`config.mk`:
```
export PLATFORM = ihp-sg13g2
export DESIGN_NAME = refill_arbiter
export DESIGN_NICKNAME = d
export VERILOG_FILES = /design/src/rtl/refill_arbiter_pkg.sv /design/src/rtl/refill_arbiter.sv
export SDC_FILE = /design/constraint.sdc
export NUM_CORES = 1
export LEC_CHECK = 0
export BUFFER_PORTS_ARGS = -buffer_cell sg13g2_buf_4
export CAP_MARGIN = 20
export CORE_ASPECT_RATIO = 1.25
export CORE_UTILIZATION = 44
export CTS_CLUSTER_SIZE = 5
export DETAILED_ROUTE_END_ITERATION = 7
export GPL_ROUTABILITY_DRIVEN = 0
export GPL_TIMING_DRIVEN = 0
export PLACE_DENSITY = 0.92
export REMOVE_ABC_BUFFERS = 1
export SYNTH_ARGS = -nofsm -noshare
export SYNTH_HDL_FRONTEND = slang
export SYNTH_SLANG_ARGS = --single-unit
```
`constraint.sdc`:
```
create_clock -name clk -period 2.1 [get_ports clk]
set_clock_uncertainty 0.05 [all_clocks]
set_input_delay 0 -clock clk [delete_from_list [all_inputs] [get_ports clk]]
set_output_delay 0 -clock clk [all_outputs]
set_load 0.1 [all_outputs]
```
`src/rtl/refill_arbiter_pkg.sv`:
```
// Shared constants for the refill arbiter: FSM state encoding, fixed AXI
// AR field values, client IDs and the address alignment helper.
package refill_arbiter_pkg;

  localparam logic [1:0] ST_IDLE  = 2'd0;
  localparam logic [1:0] ST_AR    = 2'd1;
  localparam logic [1:0] ST_R     = 2'd2;
  localparam logic [1:0] ST_DRAIN = 2'd3;

  localparam logic [2:0] ARSIZE_WORD  = 3'b010;
  localparam logic [1:0] ARBURST_INCR = 2'b01;

  localparam logic [3:0] ID_ICACHE = 4'd0;
  localparam logic [3:0] ID_DCACHE = 4'd1;

  // Clear the low 'low_bits' bits of an address.
  function automatic logic [31:0] align_addr(input logic [31:0] addr, input int low_bits);
    logic [31:0] mask_s;
    mask_s = 32'hFFFF_FFFF << low_bits;
    return addr & mask_s;
  endfunction

endpackage

```
`src/rtl/refill_arbiter.sv`:
```
// Arbitrates icache and dcache refill requests onto a single AXI read
// channel: one outstanding transaction, round-robin on ties, beats steered
// to the owning client, and a fixed hold-off after each burst so the
// client's return buffer can release its request before re-arbitration.
module refill_arbiter
  import refill_arbiter_pkg::*;
#(
  parameter int OFFSET_WIDTH = 2,
  parameter int HOLDOFF      = 2
) (
  input  logic        clk,
  input  logic        rstn,
  input  logic        i_req,
  input  logic [31:0] i_addr,
  input  logic        d_req,
  input  logic [31:0] d_addr,
  input  logic        d_single,
  output logic [31:0] araddr,
  output logic [7:0]  arlen,
  output logic [2:0]  arsize,
  output logic [1:0]  arburst,
  output logic [3:0]  arid,
  output logic        arvalid,
  input  logic        arready,
  input  logic        rvalid,
  input  logic [31:0] rdata,
  input  logic        rlast,
  output logic        rready,
  output logic        i_rready,
  output logic        d_rready,
  output logic [31:0] i_rdata,
  output logic [31:0] d_rdata,
  output logic        i_rlast,
  output logic        d_rlast,
  output logic        err
);

  localparam int         CW        = OFFSET_WIDTH + 1;
  localparam int         HCW       = (HOLDOFF > 1) ? $clog2(HOLDOFF) : 1;
  localparam logic [7:0] BURST_LEN = 8'((1 << OFFSET_WIDTH) - 1);

  logic [1:0]     state_r, state_s;
  logic           owner_r;        // 1 = dcache owns the current transaction
  logic           last_grant_r;   // 1 = dcache was granted last
  logic [31:0]    araddr_r;
  logic [7:0]     arlen_r;
  logic [3:0]     arid_r;
  logic [CW-1:0]  beat_cnt_r;
  logic [HCW-1:0] drain_cnt_r;
  logic           err_r;

  logic grant_s, grant_d_s, beat_s, at_len_s, err_set_s;

  // Arbitration and beat qualification decode.
  always_comb begin
    grant_s   = 1'b0;
    grant_d_s = 1'b0;
    if (state_r == ST_IDLE && (i_req || d_req)) begin
      grant_s   = 1'b1;
      grant_d_s = d_req && (!i_req || !last_grant_r);
    end else begin
      grant_s   = 1'b0;
      grant_d_s = 1'b0;
    end
    beat_s    = (state_r == ST_R) && rvalid;
    at_len_s  = (8'(beat_cnt_r) == arlen_r);
    err_set_s = (rvalid && (state_r != ST_R)) ||
                (beat_s && rlast && !at_len_s) ||
                (beat_s && !rlast && at_len_s);
  end

  // Next-state logic.
  always_comb begin
    state_s = state_r;
    case (state_r)
      ST_IDLE: begin
        if (i_req || d_req) state_s = ST_AR;
        else                state_s = ST_IDLE;
      end
      ST_AR: begin
        if (arready) state_s = ST_R;
        else         state_s = ST_AR;
      end
      ST_R: begin
        if (rvalid && rlast) state_s = (HOLDOFF == 0) ? ST_IDLE : ST_DRAIN;
        else                 state_s = ST_R;
      end
      ST_DRAIN: begin
        if (drain_cnt_r == {HCW{1'b0}}) state_s = ST_IDLE;
        else                            state_s = ST_DRAIN;
      end
      default: state_s = ST_IDLE;
    endcase
  end

  // State register.
  always_ff @(posedge clk or negedge rstn) begin
    if (!rstn) state_r <= ST_IDLE;
    else       state_r <= state_s;
  end

  // Latch owner and AR fields at grant; they stay stable through AR and R.
  always_ff @(posedge clk or negedge rstn) begin
    if (!rstn) begin
      owner_r      <= 1'b0;
      last_grant_r <= 1'b0;
      araddr_r     <= 32'd0;
      arlen_r      <= 8'd0;
      arid_r       <= 4'd0;
    end else if (grant_s) begin
      owner_r      <= grant_d_s;
      last_grant_r <= grant_d_s;
      if (grant_d_s) begin
        arid_r   <= ID_DCACHE;
        araddr_r <= d_single ? align_addr(d_addr, 2) : align_addr(d_addr, OFFSET_WIDTH + 2);
        arlen_r  <= d_single ? 8'd0 : BURST_LEN;
      end else begin
        arid_r   <= ID_ICACHE;
        araddr_r <= align_addr(i_addr, OFFSET_WIDTH + 2);
        arlen_r  <= BURST_LEN;
      end
    end else begin
      owner_r <= owner_r;
    end
  end

  // Beat counter: cleared on AR handshake, counts accepted beats.
  always_ff @(posedge clk or negedge rstn) begin
    if (!rstn)                                 beat_cnt_r <= {CW{1'b0}};
    else if (state_r == ST_AR && arready)      beat_cnt_r <= {CW{1'b0}};
    else if (beat_s)                           beat_cnt_r <= beat_cnt_r + {{(CW-1){1'b0}}, 1'b1};
    else                                       beat_cnt_r <= beat_cnt_r;
  end

  // Hold-off down-counter: loaded on the last beat, counts DRAIN cycles.
  always_ff @(posedge clk or negedge rstn) begin
    if (!rstn)                                         drain_cnt_r <= {HCW{1'b0}};
    else if (beat_s && rlast)                          drain_cnt_r <= HCW'(HOLDOFF - 1);
    else if (state_r == ST_DRAIN && drain_cnt_r != {HCW{1'b0}})
                                                       drain_cnt_r <= drain_cnt_r - {{(HCW-1){1'b0}}, 1'b1};
    else                                               drain_cnt_r <= drain_cnt_r;
  end

  // Sticky protocol error flag.
  always_ff @(posedge clk or negedge rstn) begin
    if (!rstn)          err_r <= 1'b0;
    else if (err_set_s) err_r <= 1'b1;
    else                err_r <= err_r;
  end

  assign araddr   = araddr_r;
  assign arlen    = arlen_r;
  assign arid     = arid_r;
  assign arsize   = ARSIZE_WORD;
  assign arburst  = ARBURST_INCR;
  assign arvalid  = (state_r == ST_AR);
  assign rready   = (state_r == ST_R);
  assign i_rready = beat_s && !owner_r;
  assign d_rready = beat_s && owner_r;
  assign i_rdata  = rdata;
  assign d_rdata  = rdata;
  assign i_rlast  = i_rready && rlast;
  assign d_rlast  = d_rready && rlast;
  assign err      = err_r;

endmodule
```
`ihp-sg13g2_excerpts/config.mk`:
```
# Some lines of ihp-sg13g2/config.mk
# The design's config.mk overrides what is set with ?=.
export DONT_USE_CELLS += \
sg13g2_lgcp_1 \
sg13g2_sighold \
sg13g2_slgcp_1 \
sg13g2_dfrbp_2
export MIN_ROUTING_LAYER    ?= Metal2
export MAX_ROUTING_LAYER    ?= Metal5
```
`ihp-sg13g2_excerpts/tech.lef`:
```
# Some lines of ihp-sg13g2/lef/sg13g2_tech.lef
LAYER Metal2
  TYPE ROUTING ;
  DIRECTION VERTICAL ;
  PITCH 0.48 ;
  WIDTH 0.20 ;
END Metal2
LAYER Metal3
  TYPE ROUTING ;
  DIRECTION HORIZONTAL ;
  PITCH 0.42 ;
  WIDTH 0.20 ;
END Metal3
LAYER Metal4
  TYPE ROUTING ;
  DIRECTION VERTICAL ;
  PITCH 0.48 ;
  WIDTH 0.20 ;
END Metal4
LAYER Metal5
  TYPE ROUTING ;
  DIRECTION HORIZONTAL ;
  PITCH 0.42 ;
  WIDTH 0.20 ;
END Metal5
# Some lines of ihp-sg13g2/lef/sg13g2_stdcell.lef
SITE CoreSite
  CLASS CORE ;
  SIZE 0.48 BY 3.78 ;
END CoreSite
```
`ihp-sg13g2_excerpts/setRC.tcl`:
```
# Some lines of ihp-sg13g2/setRC.tcl
# kohm/um and pF/um, for estimates until the routed wires are extracted.
set_layer_rc -layer Metal2 -resistance 2.53519E-03 -capacitance 1.69121E-04
set_layer_rc -layer Metal3 -resistance 1.54329E-03 -capacitance 1.82832E-04
set_layer_rc -layer Metal4 -resistance 6.31424E-04 -capacitance 1.66454E-04
set_layer_rc -layer Metal5 -resistance 6.84051E-04 -capacitance 8.57431E-05
set_wire_rc -signal -resistance 2.07259E-03 -capacitance 1.73072E-04
set_wire_rc -clock -resistance 2.48603E-03 -capacitance 1.44812E-04
```
`ihp-sg13g2_excerpts/cells.lib`:
```
/* Parts of the Liberty data used for synthesis and timing (excerpt, values as in the source).
   Cells: for some kinds of gate, the type with the most total area after synthesis of run 1. Some
   cells of the worst setup path after layout of run 1 are included. Some of that path's arcs have
   their delay table, in full. Of an arc's conditions, only those that set its delay on the path are
   kept. Everything else is left out. */
/* ihp-sg13g2/lib/sg13g2_stdcell_typ_1p20V_25C.lib */
library (sg13g2_stdcell_typ_1p20V_25C) {
  delay_model : table_lookup;
  capacitive_load_unit (1,pf);
  leakage_power_unit : "1pW";
  time_unit : "1ns";
  voltage_unit : "1V";
  nom_temperature : 25;
  nom_voltage : 1.2;
  operating_conditions (sg13g2_stdcell_typ_1p20V_25C) {
    process : 1;
    temperature : 25;
    voltage : 1.2;
  }
  lu_table_template (TIMING_DELAY_7x7ds1) {
    variable_1 : input_net_transition;
    variable_2 : total_output_net_capacitance;
  }
  cell (sg13g2_buf_1) {
    area : 7.2576;
    cell_leakage_power : 110.317;
    pin (X) {
      direction : "output";
      function : "A";
      timing () {
        related_pin : "A";
        timing_sense : positive_unate;
        timing_type : combinational;
        cell_rise (TIMING_DELAY_7x7ds1) {
          index_1 ("0.0186, 0.0966, 0.174, 0.3294, 0.6408, 1.263, 2.5074");
          index_2 ("0.001, 0.0234, 0.039, 0.0648, 0.108, 0.18, 0.3");
          values ( \
            "0.0497009, 0.115315, 0.158891, 0.230819, 0.350969, 0.551218, 0.884669", \
            "0.0829743, 0.149228, 0.192875, 0.26469, 0.385024, 0.585176, 0.91895", \
            "0.103788, 0.170779, 0.214343, 0.286279, 0.406452, 0.606907, 0.940268", \
            "0.132908, 0.202704, 0.246186, 0.317797, 0.437829, 0.63809, 0.971759", \
            "0.172056, 0.249008, 0.292117, 0.363637, 0.483223, 0.683356, 1.01661", \
            "0.224761, 0.315172, 0.358203, 0.429152, 0.5489, 0.747993, 1.08054", \
            "0.295565, 0.406667, 0.45348, 0.525325, 0.64542, 0.845755, 1.1786" \
          );
        }
      }
    }
    pin (A) {
      direction : "input";
      capacitance : 0.00226339;
      rise_capacitance : 0.00229273;
      fall_capacitance : 0.00223405;
    }
  }
  cell (sg13g2_dfrbpq_1) {
    area : 48.9888;
    cell_leakage_power : 510.516;
    pin (Q) {
      direction : "output";
      function : "IQ";
    }
    pin (CLK) {
      direction : "input";
      capacitance : 0.00276968;
      rise_capacitance : 0.00296935;
      fall_capacitance : 0.00253673;
    }
    pin (D) {
      direction : "input";
      capacitance : 0.00141962;
      rise_capacitance : 0.00140953;
      fall_capacitance : 0.00142972;
    }
    pin (RESET_B) {
      direction : "input";
      capacitance : 0.00508666;
      rise_capacitance : 0.00509659;
      fall_capacitance : 0.00507838;
    }
    ff (IQ,IQN) {
      clear : "RESET_B'";
      clocked_on : "CLK";
      next_state : "D";
    }
  }
  cell (sg13g2_mux2_1) {
    area : 18.144;
    cell_leakage_power : 246.339;
    pin (X) {
      direction : "output";
      function : "(!S*A0)+(S*A1)";
    }
    pin (A0) {
      direction : "input";
      capacitance : 0.00278055;
      rise_capacitance : 0.00282301;
      fall_capacitance : 0.00273808;
    }
    pin (A1) {
      direction : "input";
      capacitance : 0.00288461;
      rise_capacitance : 0.0029269;
      fall_capacitance : 0.00284232;
    }
    pin (S) {
      direction : "input";
      capacitance : 0.00505031;
      rise_capacitance : 0.00509659;
      fall_capacitance : 0.00500403;
    }
  }
  cell (sg13g2_mux2_2) {
    area : 19.9584;
    pin (X) {
      direction : "output";
      function : "(!S*A0)+(S*A1)";
      timing () {
        related_pin : "S";
        timing_sense : negative_unate;
        timing_type : combinational;
        when : "(A0 * !A1)";
        cell_fall (TIMING_DELAY_7x7ds1) {
          index_1 ("0.0186, 0.0966, 0.174, 0.3294, 0.6408, 1.263, 2.5074");
          index_2 ("0.001, 0.0468, 0.078, 0.1296, 0.216, 0.36, 0.6");
          values ( \
            "0.15996, 0.238554, 0.27659, 0.335951, 0.43254, 0.592519, 0.858846", \
            "0.193317, 0.272163, 0.310003, 0.369416, 0.466192, 0.626262, 0.892759", \
            "0.214624, 0.293276, 0.331283, 0.390525, 0.48729, 0.647503, 0.913652", \
            "0.245266, 0.323874, 0.36169, 0.42102, 0.517797, 0.677954, 0.944068", \
            "0.28999, 0.36845, 0.406695, 0.465923, 0.56268, 0.722743, 0.98889", \
            "0.352524, 0.431608, 0.469421, 0.528779, 0.62552, 0.785975, 1.05203", \
            "0.437078, 0.517357, 0.555379, 0.61486, 0.71183, 0.872073, 1.13843" \
          );
        }
      }
    }
    pin (A0) {
      direction : "input";
      capacitance : 0.00277208;
      rise_capacitance : 0.00281155;
      fall_capacitance : 0.0027326;
    }
    pin (A1) {
      direction : "input";
      capacitance : 0.00287527;
      rise_capacitance : 0.00291488;
      fall_capacitance : 0.00283566;
    }
    pin (S) {
      direction : "input";
      capacitance : 0.00504218;
      rise_capacitance : 0.0050886;
      fall_capacitance : 0.00499575;
    }
  }
  cell (sg13g2_nand2_1) {
    area : 7.2576;
    cell_leakage_power : 81.2456;
    pin (Y) {
      direction : "output";
      function : "!(A*B)";
    }
    pin (A) {
      direction : "input";
      capacitance : 0.00288593;
      rise_capacitance : 0.00292764;
      fall_capacitance : 0.00284422;
    }
    pin (B) {
      direction : "input";
      capacitance : 0.00297812;
      rise_capacitance : 0.00309603;
      fall_capacitance : 0.0028602;
    }
  }
  cell (sg13g2_nor2_2) {
    area : 10.8864;
    pin (Y) {
      direction : "output";
      function : "!(A+B)";
      timing () {
        related_pin : "A";
        timing_sense : negative_unate;
        timing_type : combinational;
        cell_rise (TIMING_DELAY_7x7ds1) {
          index_1 ("0.0186, 0.0966, 0.174, 0.3294, 0.6408, 1.263, 2.5074");
          index_2 ("0.001, 0.0234, 0.039, 0.0648, 0.108, 0.18, 0.3");
          values ( \
            "0.0393946, 0.106203, 0.15156, 0.226241, 0.351065, 0.55913, 0.905332", \
            "0.0627281, 0.136898, 0.183051, 0.258155, 0.383367, 0.591488, 0.938075", \
            "0.0745904, 0.16073, 0.209575, 0.286174, 0.411712, 0.620061, 0.966714", \
            "0.0886413, 0.198483, 0.254663, 0.338018, 0.468399, 0.678387, 1.02547", \
            "0.103554, 0.253653, 0.325128, 0.424193, 0.570256, 0.792368, 1.14477", \
            "0.12346, 0.326083, 0.422011, 0.551189, 0.728166, 0.984079, 1.36435", \
            "0.151259, 0.4223, 0.551574, 0.725507, 0.961217, 1.27751, 1.72753" \
          );
        }
      }
    }
    pin (A) {
      direction : "input";
      capacitance : 0.00580332;
      rise_capacitance : 0.0057576;
      fall_capacitance : 0.00584904;
    }
    pin (B) {
      direction : "input";
      capacitance : 0.00560432;
      rise_capacitance : 0.00575112;
      fall_capacitance : 0.00545751;
    }
  }
}
```
; ---- Use of the excerpt's cells after synthesis of run 1
[synth_cell_usage]
columns = lib_cell, count, total_area_um2
row1 = dfrbpq_1, 39, 1910.6
row2 = mux2_1, 54, 979.8
row3 = buf_1, 83, 602.4
row4 = nand2_1, 11, 79.8
row5 = mux2_2, 2, 39.9
row6 = nor2_2, 1, 10.9
row7 = other types (20), 54, 616.9
row8 = all cells, 244, 4240.2

; ---- Slew, load and delay along the final worst setup path of run 1
; Extracted parasitics: loads include the wires, and delays are computed at the effective capacitance, not at the whole load.
[layout_launch]
path_kind = reg-to-reg
launch_clk_at_ns = 0.2245
[layout_path_arcs]
columns = lib_cell, pins, edges, input_wire_delay_ns, in_slew_ns, fanout, load_cap_pF, cell_delay_ns
row1 = dfrbpq_1, CLK -> Q, rise -> fall, 0.0000, 0.0424, 4, 0.0155, 0.2012
row2 = buf_1, A -> X, fall -> fall, 0.0002, 0.0557, 8, 0.0399, 0.1609
row3 = nor2_2, A -> Y, fall -> rise, 0.0003, 0.1284, 2, 0.0079, 0.0920
row4 = and3_1, B -> X, rise -> rise, 0.0001, 0.0655, 1, 0.0026, 0.1228
row5 = buf_1, A -> X, rise -> rise, 0.0000, 0.0307, 4, 0.0321, 0.1445
row6 = buf_1, A -> X, rise -> rise, 0.0009, 0.1366, 8, 0.0489, 0.2310
row7 = buf_1, A -> X, rise -> rise, 0.0008, 0.2038, 8, 0.0571, 0.2700
row8 = mux2_2, S -> X, rise -> fall, 0.0009, 0.2371, 1, 0.0047, 0.2335
row9 = mux2_1, A0 -> X, fall -> fall, 0.0000, 0.0389, 1, 0.0023, 0.1098
[layout_capture]
arrival_time_ns = 1.7933
required_ns = 2.1572
setup_slack_ns = 0.3639

==> reports/results.ini, run 1 <==
[drt]
wl_metal4_um=429
postRouteAntennaNets=0
drc=0
routedWlPerCell_um=42.03
drt-metal2-wl_um=7390
routed_wl_um=14210
num_vias=2019
dr_wl_metal3_um=5313
avgViaCountPerCell=5.973
dr.first_iter.drc_count=122
drtPass1Iterations=4

[timing]
fin_crit_ns=1.736
worst_slew_pin_slew_ns=0.9436
slew_headroom_pct=62.37
rsz0062_at_grt=false
final-setup-viol-count=0
slew_viol_final=0
fmax_ghz=0.5760
drv_fanout=0
period_share_pct=82.67
timing.final.hold_violations=0

[place]
io_buffers=105
dpl.cell_count=289
hpwl_um=10560
place_area_um2=5191

[finish]
layout_commonest_cell=buf_4
finalInstanceArea_um2=5964
syn2layout_area_growth_pct=40.65
nets=443
final_cell_mix=buf_4 (114), mux2_1 (54), dfrbpq_1 (39), dlygate4sd3_1 (39), buf_1 (17)
drive_gt1_share_pct=35.21
num_antenna_cells=0
fin_cells=338

[setup_path]
crit_arrival_ns=1.79
critical_path.most_common_cell=buf_1
path_cells=buf_1 -> nor2_2 -> and3_1 -> buf_1 -> buf_1 -> buf_1 -> mux2_2 -> mux2_1
critPathLaunchType=flop
slowest_delay_ns=0.27
end_kind=flop
crit_slowest_cell=buf_1
critPathRequiredTime_ns=2.16
rr_worst_depth=8
setup.worst_path.class=reg -> reg
crit_fanout=8

[logic_synthesis]
syn_area_per_cell_um2=17.38
syn_area_um2=4240
netlist_instances=244
ys_ff_latch=39
seq_area_frac_synth_pct=45.06
synth_cell_type_count=26
synth_warnings=1

[floorplan]
core_area_um2=9246
tap_cells=0
io_pins=224
die_h_um=144.8
die_w_um=122.8
rows=28
initial_utilization_pct=45.86
dieArea_um2=17780

[grt]
grt_pass1_wl_um=19350
antenna_found_initial=0
grt_max_degree=9
grt_usage_pct=10.64
grt_pass1_vias=2116
gr-total-overflow=0

[run_status]
status=complete, no violations

[clocking]
clkLatencyLatePin_ns=0.22
clk_path_buf_depth=2
cts_root_buffer=buf_4
clk_pin_slew_ns=0.04
htreeDepth=3
cts_tree=done
postCtsSetupRepairBufs=0
clkSinkCount=39
numCtsBuffers=9

[worst_hold_path]
hold_depth=3
min_path_type=in -> reg

[pwr]
p_leak_nw=265.6
p_per_area_nw_per_um2=771.0
peakVddDrop_mv=7.885

[job]
max_cap_viol_count=0

-- power by group --
part	switching [mW]	internal, mW	total, mW
Clock	0.162	0.158	0.320
Combinational	1.83	0.820	2.65
Sequential	0.150	1.47	1.62
-- final timing paths --
kind / from / end / slack (ns)
worst max-delay path: state_r[1] / araddr[27] / 0.36
min in group asynchronous: rstn / err / 0.07
worst max register to register: state_r[1] / araddr[27] / 0.36
worst min register to register: araddr[3] / araddr[3] / 0.25
max in group asynchronous: rstn / beat_cnt_r[0] / 1.57
worst min-delay path: d_addr[18] / araddr[18] / 0.02
-- metrics by stage --
step	hold WS [ns]	setup TNS (ns)	setup slack [ns]	util (%)	power, mW
after floorplan	-0.05000	0	0.4308	-	3.394
after global placement	-0.04942	-5.347	-0.1771	54.81	4.039
after detailed placement	-0.04942	0	0.3564	56.14	4.021
after CTS	0.005497	0	0.3474	64.33	4.614
after global routing	0.0003645	0	0.2428	64.50	4.753
final	0.01642	0	0.3639	64.50	4.598
-- layout make-up --
class	instances	area, um^2
clock inverter	1	5.443
clock buffer	9	130.6
sequential	39	1911
timing repair buffer	161	2284
fill	441	3282
tie	16	116.1
multi-input combinational	107	1490
inverter	5	27.22
-- worst max-delay path, delay by kind of cell (launching register included) --
family / cells / cell delay [ns]
AND/OR/NAND/NOR: 2 / 0.21
multiplexers: 2 / 0.34
flip-flops: 1 / 0.20
buffers and inverters: 4 / 0.80
-- Yosys cell counts --
cell type | n | area share [%]
a21o_1 | 2 | 0.60
a21oi_1 | 6 | 1.3
a221oi_1 | 1 | 0.34
a22oi_1 | 1 | 0.26
and2_1 | 3 | 0.64
and3_1 | 2 | 0.60
buf_1 | 83 | 14
buf_16 | 3 | 3.2
buf_2 | 4 | 0.86
buf_8 | 1 | 0.56
dfrbpq_1 | 39 | 45
inv_1 | 5 | 0.64
mux2_1 | 54 | 23
mux2_2 | 2 | 0.94
nand2_1 | 11 | 1.9
nand2b_2 | 1 | 0.34
nand3_1 | 5 | 1.1
nor2_1 | 7 | 1.2
nor2_2 | 1 | 0.26
nor3_1 | 3 | 0.64
nor4_1 | 1 | 0.26
o21ai_1 | 5 | 1.1
or3_1 | 1 | 0.30
or3_2 | 1 | 0.34
tiehi | 1 | 0.17
tielo | 1 | 0.17
-- metal layers --
| layer | track usage [%] | share of wire (%) | vias up |
|---|---|---|---|
| Metal1 | - | - | 943 |
| Metal5 | 2.840 | 7.6 | - |
| Metal4 | 0.8625 | 3.0 | 32 |
| Metal2 | 25.93 | 52 | 962 |
| Metal3 | 14.20 | 37 | 82 |
-- flip-flops by register name, indices dropped and copies added, names as in the netlist --
| register | flops |
|---|---|
| araddr | 30 |
| beat_cnt_r | 3 |
| state_r | 2 |
| arlen | 1 |
| drain_cnt_r | 1 |
| err | 1 |
| last_grant_r | 1 |
-- kinds of logic after synthesis --
logic type	count (synthesis)	synth area share [%]
compound gates	15	3.551
flops	39	45.06
other cells	2	0.3423
simple gates	36	7.531
buf+inv	96	19.47
mux	56	24.05
-- timing repair --
| action | 4_1_cts | 5_1_grt |
|---|---|---|
| hold buffers | 38 | 1 |
| endpoints found under the setup margin | 0 | 0 |
| hold endpoints to repair | 73 | 1 |
| gates resized for setup | 0 | 0 |
Power figures use the tool's default switching activity.
==> inputs of run 2 (changes only) <==
Settings changed: ABC_AREA from default to 1, CORE_UTILIZATION 44 to 36, PLACE_DENSITY 0.92 to 0.82.
Clock period 2.1 ns to 1.4 ns, I/O delays scaled along.
==> run 2 against run 1 <==
Clock-buffer cell count stayed put. Routed wire length is 19% higher. Combinational power is 50% higher. Core utilization is 0.49 points lower. Largest cell class unchanged. Largest power group unchanged.
==> reports/results.ini, run 2 <==
[run_status]
status=complete, no violations

[timing]
timing.final.hold_violations=0  ; unchanged
slew_viol_final=0  ; unchanged
setup_slack_ns=0.1143  ; -0.2496 ns
fmax_ghz=0.7778  ; +35%
fin_crit_ns=1.286  ; -0.4504 ns
final-setup-viol-count=0  ; unchanged
fin_tns_setup_ns=0  ; unchanged
period_share_pct=91.84  ; +9.2 points
rsz0062_at_grt=false
worst_slew_pin_slew_ns=0.9439  ; +0.0003500 ns
drv_fanout=0  ; unchanged
slew_headroom_pct=62.36  ; about the same

[clocking]
cts_tree=done
clk_pin_slew_ns=0.04  ; about the same
clk_path_buf_depth=2  ; unchanged
clkSinkCount=39  ; unchanged
clkLatencyLatePin_ns=0.22  ; about the same
cts_root_buffer=buf_4
numCtsBuffers=9  ; unchanged
htreeDepth=3  ; unchanged

[pwr]
p_per_area_nw_per_um2=1004  ; +30%
p_seq_share_pct=34.8  ; -0.5 points
combPwrFrac_pct=58.0  ; +0.3 points
peakVddDrop_mv=6.233  ; -21%
p_int_mw=3.494  ; +42%
power_mw=6.855  ; +49%
p_clk_share_pct=7.2  ; +0.2 points
p_leak_nw=318.9  ; +20%
swShare_pct=49.03  ; +2.4 points
p_sw_mw=3.361  ; +57%

[drt]
avgViaCountPerCell=5.841  ; -2.2%
postRouteAntennaNets=0  ; unchanged
wl_metal4_um=934  ; +120%
drtPass1Iterations=4  ; unchanged
drc=0  ; unchanged
dr.first_iter.drc_count=184  ; +51%
routed_wl_um=16930  ; +19%
dr_wl_metal3_um=6130  ; +15%
routedWlPerCell_um=36.80  ; -12%
num_vias=2687  ; +33%
routed.top_layer=Metal5
drt-metal2-wl_um=8691  ; +18%

[logic_synthesis]
synth_comb_area_leader=buffers and inverters
netlist_instances=306  ; +25%
synth-simple-area-share_pct=11.54  ; +4.0 points
yosysTopAreaCell=dfrbpq_1
synth_compound_area_share_pct=16.67  ; +13 points
synth-xor-area-share_pct=0  ; unchanged
synth_warnings=1  ; unchanged
syn_area_per_cell_um2=13.11  ; -25%
synth_common_cells=buf_1 (87), inv_1 (44), dfrbpq_1 (39)
synth_top_area_share_pct=47.64  ; +2.6 points
synth.most_common_cell=buf_1
yosys-mux-area-fraction_pct=0  ; -24 points
syn_area_um2=4012  ; -5.4%
synth_ff_type=dfrbpq_1
synth_area_leaders=dfrbpq_1 (48%), buf_1 (16%), a22oi_1 (7.8%)
synth_cell_type_count=20  ; -23%
seq_area_frac_synth_pct=47.64  ; +2.6 points
ys_ff_latch=39  ; unchanged

[finish]
drive_gt1_share_pct=27.67  ; -7.5 points
nets=564  ; +27%
fillers=505  ; +15%
layout_commonest_cell=buf_4
final_cell_mix=buf_4 (118), dlygate4sd3_1 (93), inv_1 (44)
final_util_pct=64.01  ; -0.49 points
multi_input_area_um2=1132  ; -24%
syn2layout_area_growth_pct=70.24
register_area_um2=1911  ; unchanged
finalInstanceArea_um2=6829  ; +15%
largest_reg_flops=30  ; unchanged

[setup_path]
rr_worst_depth=9  ; +1
cp_num_buf_inv=5  ; +1
critPathRequiredTime_ns=1.44  ; -0.72 ns
r2r-end=araddr[25]
setup.worst_path.class=reg -> reg
path_cells=nor2_1 -> nand3_1 -> buf_4 -> buf_2 -> inv_4 -> buf_4 -> buf_4 -> nand2_1 -> a22oi_1
crit_arrival_ns=1.32  ; -0.47 ns
crit_family=buffers and inverters
end_kind=flop
crit_fanout=8  ; unchanged
slowest_delay_ns=0.20  ; -0.07 ns
critPathLaunchType=flop
rr_startpoint=state_r[0]
crit_start=state_r[0]
crit_slowest_cell=dfrbpq_1
r2r_setup_slack_ns=0.11  ; -0.25 ns
critical_path.most_common_cell=buf_4

[grt]
grt_usage_pct=11.50  ; +0.86 points
grt_pass1_vias=2725  ; +29%
gr-total-overflow=0  ; unchanged
grt_pass1_wl_um=23490  ; +21%
grt_max_degree=9  ; unchanged
antenna_found_initial=0  ; unchanged

[place]
io_buffers=105  ; unchanged
hpwl_um=11160  ; +5.7%
place_area_um2=5097  ; -1.8%
dp_slack_ns=-0.3045  ; -0.6609 ns

[floorplan]
dieArea_um2=19800  ; +11%
io_pins=224  ; unchanged
rows=30  ; +7.1%
die_h_um=153.0  ; +5.7%
core_area_um2=10670  ; +15%
tap_cells=0  ; unchanged
initial_utilization_pct=37.60  ; -8.3 points
die_w_um=129.4  ; +5.4%

[worst_hold_path]
hold_depth=5  ; +2
worstHoldStart=rlast
holdPathEnd=err
min_path_type=in -> reg

[job]
max_cap_viol_count=0  ; unchanged

-- run 2: cell types whose count changed after synthesis, moves of 2 or more --
cell,previous run,this run
a22oi_1,1,29
inv_1,5,44
and2_1,3,0
mux2_2,2,0
a21o_1,2,0
nand2_1,11,35
buf_4,0,2
buf_1,83,87
mux2_1,54,0
a21oi_1,6,33
buf_2,4,6
buf_16,3,0
-- run 2: logic make-up after synthesis --
logic type / Yosys count
buf+inv: 139
compound gates: 68
simple gates: 58
flops: 39
other cells: 2
-- run 2: routing by layer --
metal / global-route usage [%] / up-vias
Metal1: - / 1221
Metal3: 14.59 / 141
Metal4: 1.142 / 39
Metal2: 28.23 / 1286
Metal5: 3.124 / -
-- run 2: area by class of cell --
cell class,instances,area share (%)
repair buffers,224,48.09
flip-flops and latches,39,27.98
multi-input cells,126,16.58
inverters,44,3.587
clock buffers,9,1.913
tie cells,16,1.700
clock inverters,1,0.07970
diodes,1,0.07970
-- run 2: worst min-delay path: stages --
cell and delay [ns]:
buf_4 0.06, nand2_1 0.04, nand3_1 0.06, nand2_1 0.05, nand2_1 0.04
-- run 2: worst max-delay path by stage --
stage | slack [ns] | cells after the start | end
after global routing | 0.0005 | 9 | araddr[25]
final | 0.11 | 9 | araddr[25]
after detailed placement | -0.30 | 9 | araddr[6]
after floorplan | -0.74 | 5 | araddr[10]
after global placement | -1.58 | 5 | araddr[4]
after CTS | 0.01 | 9 | araddr[5]
-- run 2: what timing repair did --
item                                    CTS  global route
pin swaps                                 1             0
endpoints found under the setup margin   28            18
endpoints found under the hold margin    99             0
setup buffers                             2             1
hold buffers                             93             0
gates resized for setup                   7             8
-- run 2: power groups by stage --
stage | Combinational, mW | Sequential (mW) | Clock (mW)
2_1_floorplan | 0.900 | 3.86 | 0
3_3_place_gp | 3.33 | 2.38 | 0
3_5_place_dp | 3.38 | 2.39 | 0
4_1_cts | 3.92 | 2.38 | 0.510
5_1_grt | 4.15 | 2.43 | 0.550
6_report | 3.98 | 2.38 | 0.494
-- run 2: per-stage QoR --
step	hold slack [ns]	cells
6_report	0.01324	460
3_5_place_dp	-0.04900	354
2_1_floorplan	-0.05000	225
3_3_place_gp	-0.04900	330
4_1_cts	0.008129	458
5_1_grt	0.03222	459
==> inputs of run 3 (changes only) <==
Settings changed: BUFFER_PORTS_ARGS -buffer_cell sg13g2_buf_4 to default, CORE_UTILIZATION 36 to 55, DONT_BUFFER_PORTS from default to 1, PLACE_DENSITY 0.82 to 0.8.
==> run 3 against run 2 <==
The flow now finishes with violations (negative setup slack). Global-route usage grew 2.9 points. Core utilization is 17 points higher. Die area shrank 27%. Sequential cell count did not move. Routed wire length decreased by 2.5%. Register-to-register slack lost 0.22 ns. Total power fell by 6.6%. Worst hold slack improved by 0.021 ns. Non-clock buffer count shrank 90. Design area down 19%. Sequential power up 67%. First-iteration DRC count up 20%. Critical path type is now reg -> out.
==> reports/results.ini, run 3 (same netlist as run 2, synthesis figures left out) <==
[run_status]
status=finished, violations left
violations=negative setup slack

[setup_path]
critPathLaunchType=flop
r2r-end=beat_cnt_r[1]
rr_worst_depth=8  ; -1
setup.worst_path.class=reg -> out
rr_startpoint=state_r[0]
crit_fanout=5  ; -3
crit_arrival_ns=1.54  ; +0.22 ns
critPathRequiredTime_ns=1.35  ; -0.09 ns
end_kind=output pin
r2r_setup_slack_ns=-0.11  ; -0.22 ns

[place]
hpwl_um=9120  ; -18%
dpl.cell_count=244  ; -31%
io_buffers=0  ; -100%

[grt]
grt_usage_pct=14.44  ; +2.9 points
grt_max_degree=40  ; +31
antenna_found_initial=0  ; unchanged
grt_pass1_vias=2393  ; -12%
grt_pass1_wl_um=21390  ; -8.9%
gr-total-overflow=0  ; unchanged

[drt]
routedWlPerCell_um=44.74  ; +22%
drtPass1Iterations=4  ; unchanged
dr_wl_metal3_um=6643  ; +8.4%
postRouteAntennaNets=0  ; unchanged
drt-metal2-wl_um=7814  ; -10%
dr.first_iter.drc_count=221  ; +20%
routed_wl_um=16510  ; -2.5%
wl_metal4_um=1343  ; +44%
num_vias=2513  ; -6.5%
drc=0  ; unchanged
avgViaCountPerCell=6.810  ; +17%

[timing]
final-setup-viol-count=11  ; +11
slew_viol_final=0  ; unchanged
slew_headroom_pct=63.17  ; +0.81 points
setup_slack_ns=-0.1896  ; -0.3039 ns
rsz0062_at_grt=true
fin_crit_ns=1.590  ; +0.3039 ns
period_share_pct=113.5  ; +22 points
worst_slew_pin_slew_ns=0.9236  ; -0.02035 ns
timing.final.hold_violations=0  ; unchanged
fmax_ghz=0.6291  ; -19%
drv_fanout=0  ; unchanged

[clocking]
clkLatencyLatePin_ns=0.23  ; about the same
clkSinkCount=39  ; unchanged
clk_pin_slew_ns=0.04  ; about the same
clk_path_buf_depth=2  ; unchanged
htreeDepth=3  ; unchanged
numCtsBuffers=9  ; unchanged
cts_root_buffer=buf_4
cts_tree=done

[finish]
final_cell_mix=dlygate4sd3_1 (97), inv_1 (42), dfrbpq_1 (36)
fillers=229  ; -55%
fin_cells=369  ; -20%
final_util_pct=80.64  ; +17 points
drive_gt1_share_pct=11.65  ; -16 points
nets=474  ; -16%
num_antenna_cells=0  ; -1
layout_commonest_cell=dlygate4sd3_1
syn2layout_area_growth_pct=38.31
largest_reg_flops=30  ; unchanged

[job]
max_cap_viol_count=0  ; unchanged

[worst_hold_path]
hold_depth=5  ; unchanged
holdPathEnd=err
worstHoldStart=rlast
min_path_type=in -> reg

[floorplan]
tap_cells=0  ; unchanged
dieArea_um2=14530  ; -27%
rows=24  ; -20%
die_w_um=111.4  ; -14%
core_area_um2=6880  ; -36%
io_pins=224  ; unchanged
die_h_um=130.5  ; -15%
initial_utilization_pct=58.31  ; +21 points

[pwr]
p_leak_nw=148.2  ; -54%
p_per_area_nw_per_um2=1154  ; +15%
power_mw=6.405  ; -6.6%
peakVddDrop_mv=7.393  ; +19%

run 3: changes by cell type in the layout (fill, tap and decap cells not counted), moves of 3 or more:
cell           delta
buf_1             +5
buf_8             +3
dlygate4sd3_1     +4
buf_4           -106
nor2_2            +6
buf_2             +4
dfrbpq_1          -3
dfrbpq_2          +3
nor2_1            -6
run 3: worst max-delay path by stage:
stage / from / to / cells past startpoint
after floorplan: last_grant_r / araddr[10] / 5
after global placement: last_grant_r / araddr[24] / 5
after detailed placement: last_grant_r / araddr[30] / 9
after CTS: state_r[1] / d_rlast / 6
after global routing: state_r[0] / i_rlast / 5
final: state_r[0] / d_rlast / 5
run 3: layer usage:
layer | part of all wire, % | track usage [%]
Metal5 | 4.3 | 2.273
Metal2 | 47 | 34.34
Metal3 | 40 | 20.52
Metal4 | 8.1 | 2.191
run 3: power breakdown:
part           switching (mW)  internal (mW)  total (mW)
Clock                   0.262          0.238       0.500
Sequential               1.78           2.20        3.98
Combinational            1.32          0.610        1.93
Total                    3.36           3.05        6.41
run 3: critical path, cell delays in order, from the launching register on:
cell      delay (ns)
dfrbpq_1        0.21
nor2_2          0.43
nand2_2         0.17
nor2_2          0.09
inv_2           0.06
nor2_2          0.36
run 3: layout make-up:
class	count	area (um^2)	share of cell area (%)
timing repair buffer	134	1954	35.22
sequential	39	1916	34.53
tie	16	116.1	2.093
multi-input combinational	126	1178	21.22
inverter	44	248.6	4.480
clock inverter	1	5.443	0.09810
clock buffer	9	130.6	2.354
run 3: timing repair:
item	CTS	global route
cloned	0	0
setup buffers	12	8
hold buffers	96	1
endpoints found under the hold margin	140	1
gates resized for setup	23	20
pin swaps	7	9
endpoints found under the setup margin	38	27
run 3: metrics by stage:
stage / setup TNS (ns) / cell area [um^2] / worst slack (ns) / hold slack, ns
after global placement: -54.81 / 3398 / -1.692 / -0.04928
after detailed placement: -8.398 / 3536 / -0.4347 / -0.04928
after CTS: -0.8664 / 5398 / -0.1594 / 0.006004
after floorplan: -24.28 / 3398 / -0.7423 / -0.05000
final: -0.8883 / 5548 / -0.1896 / 0.03472
after global routing: -1.526 / 5548 / -0.2288 / 0.04301
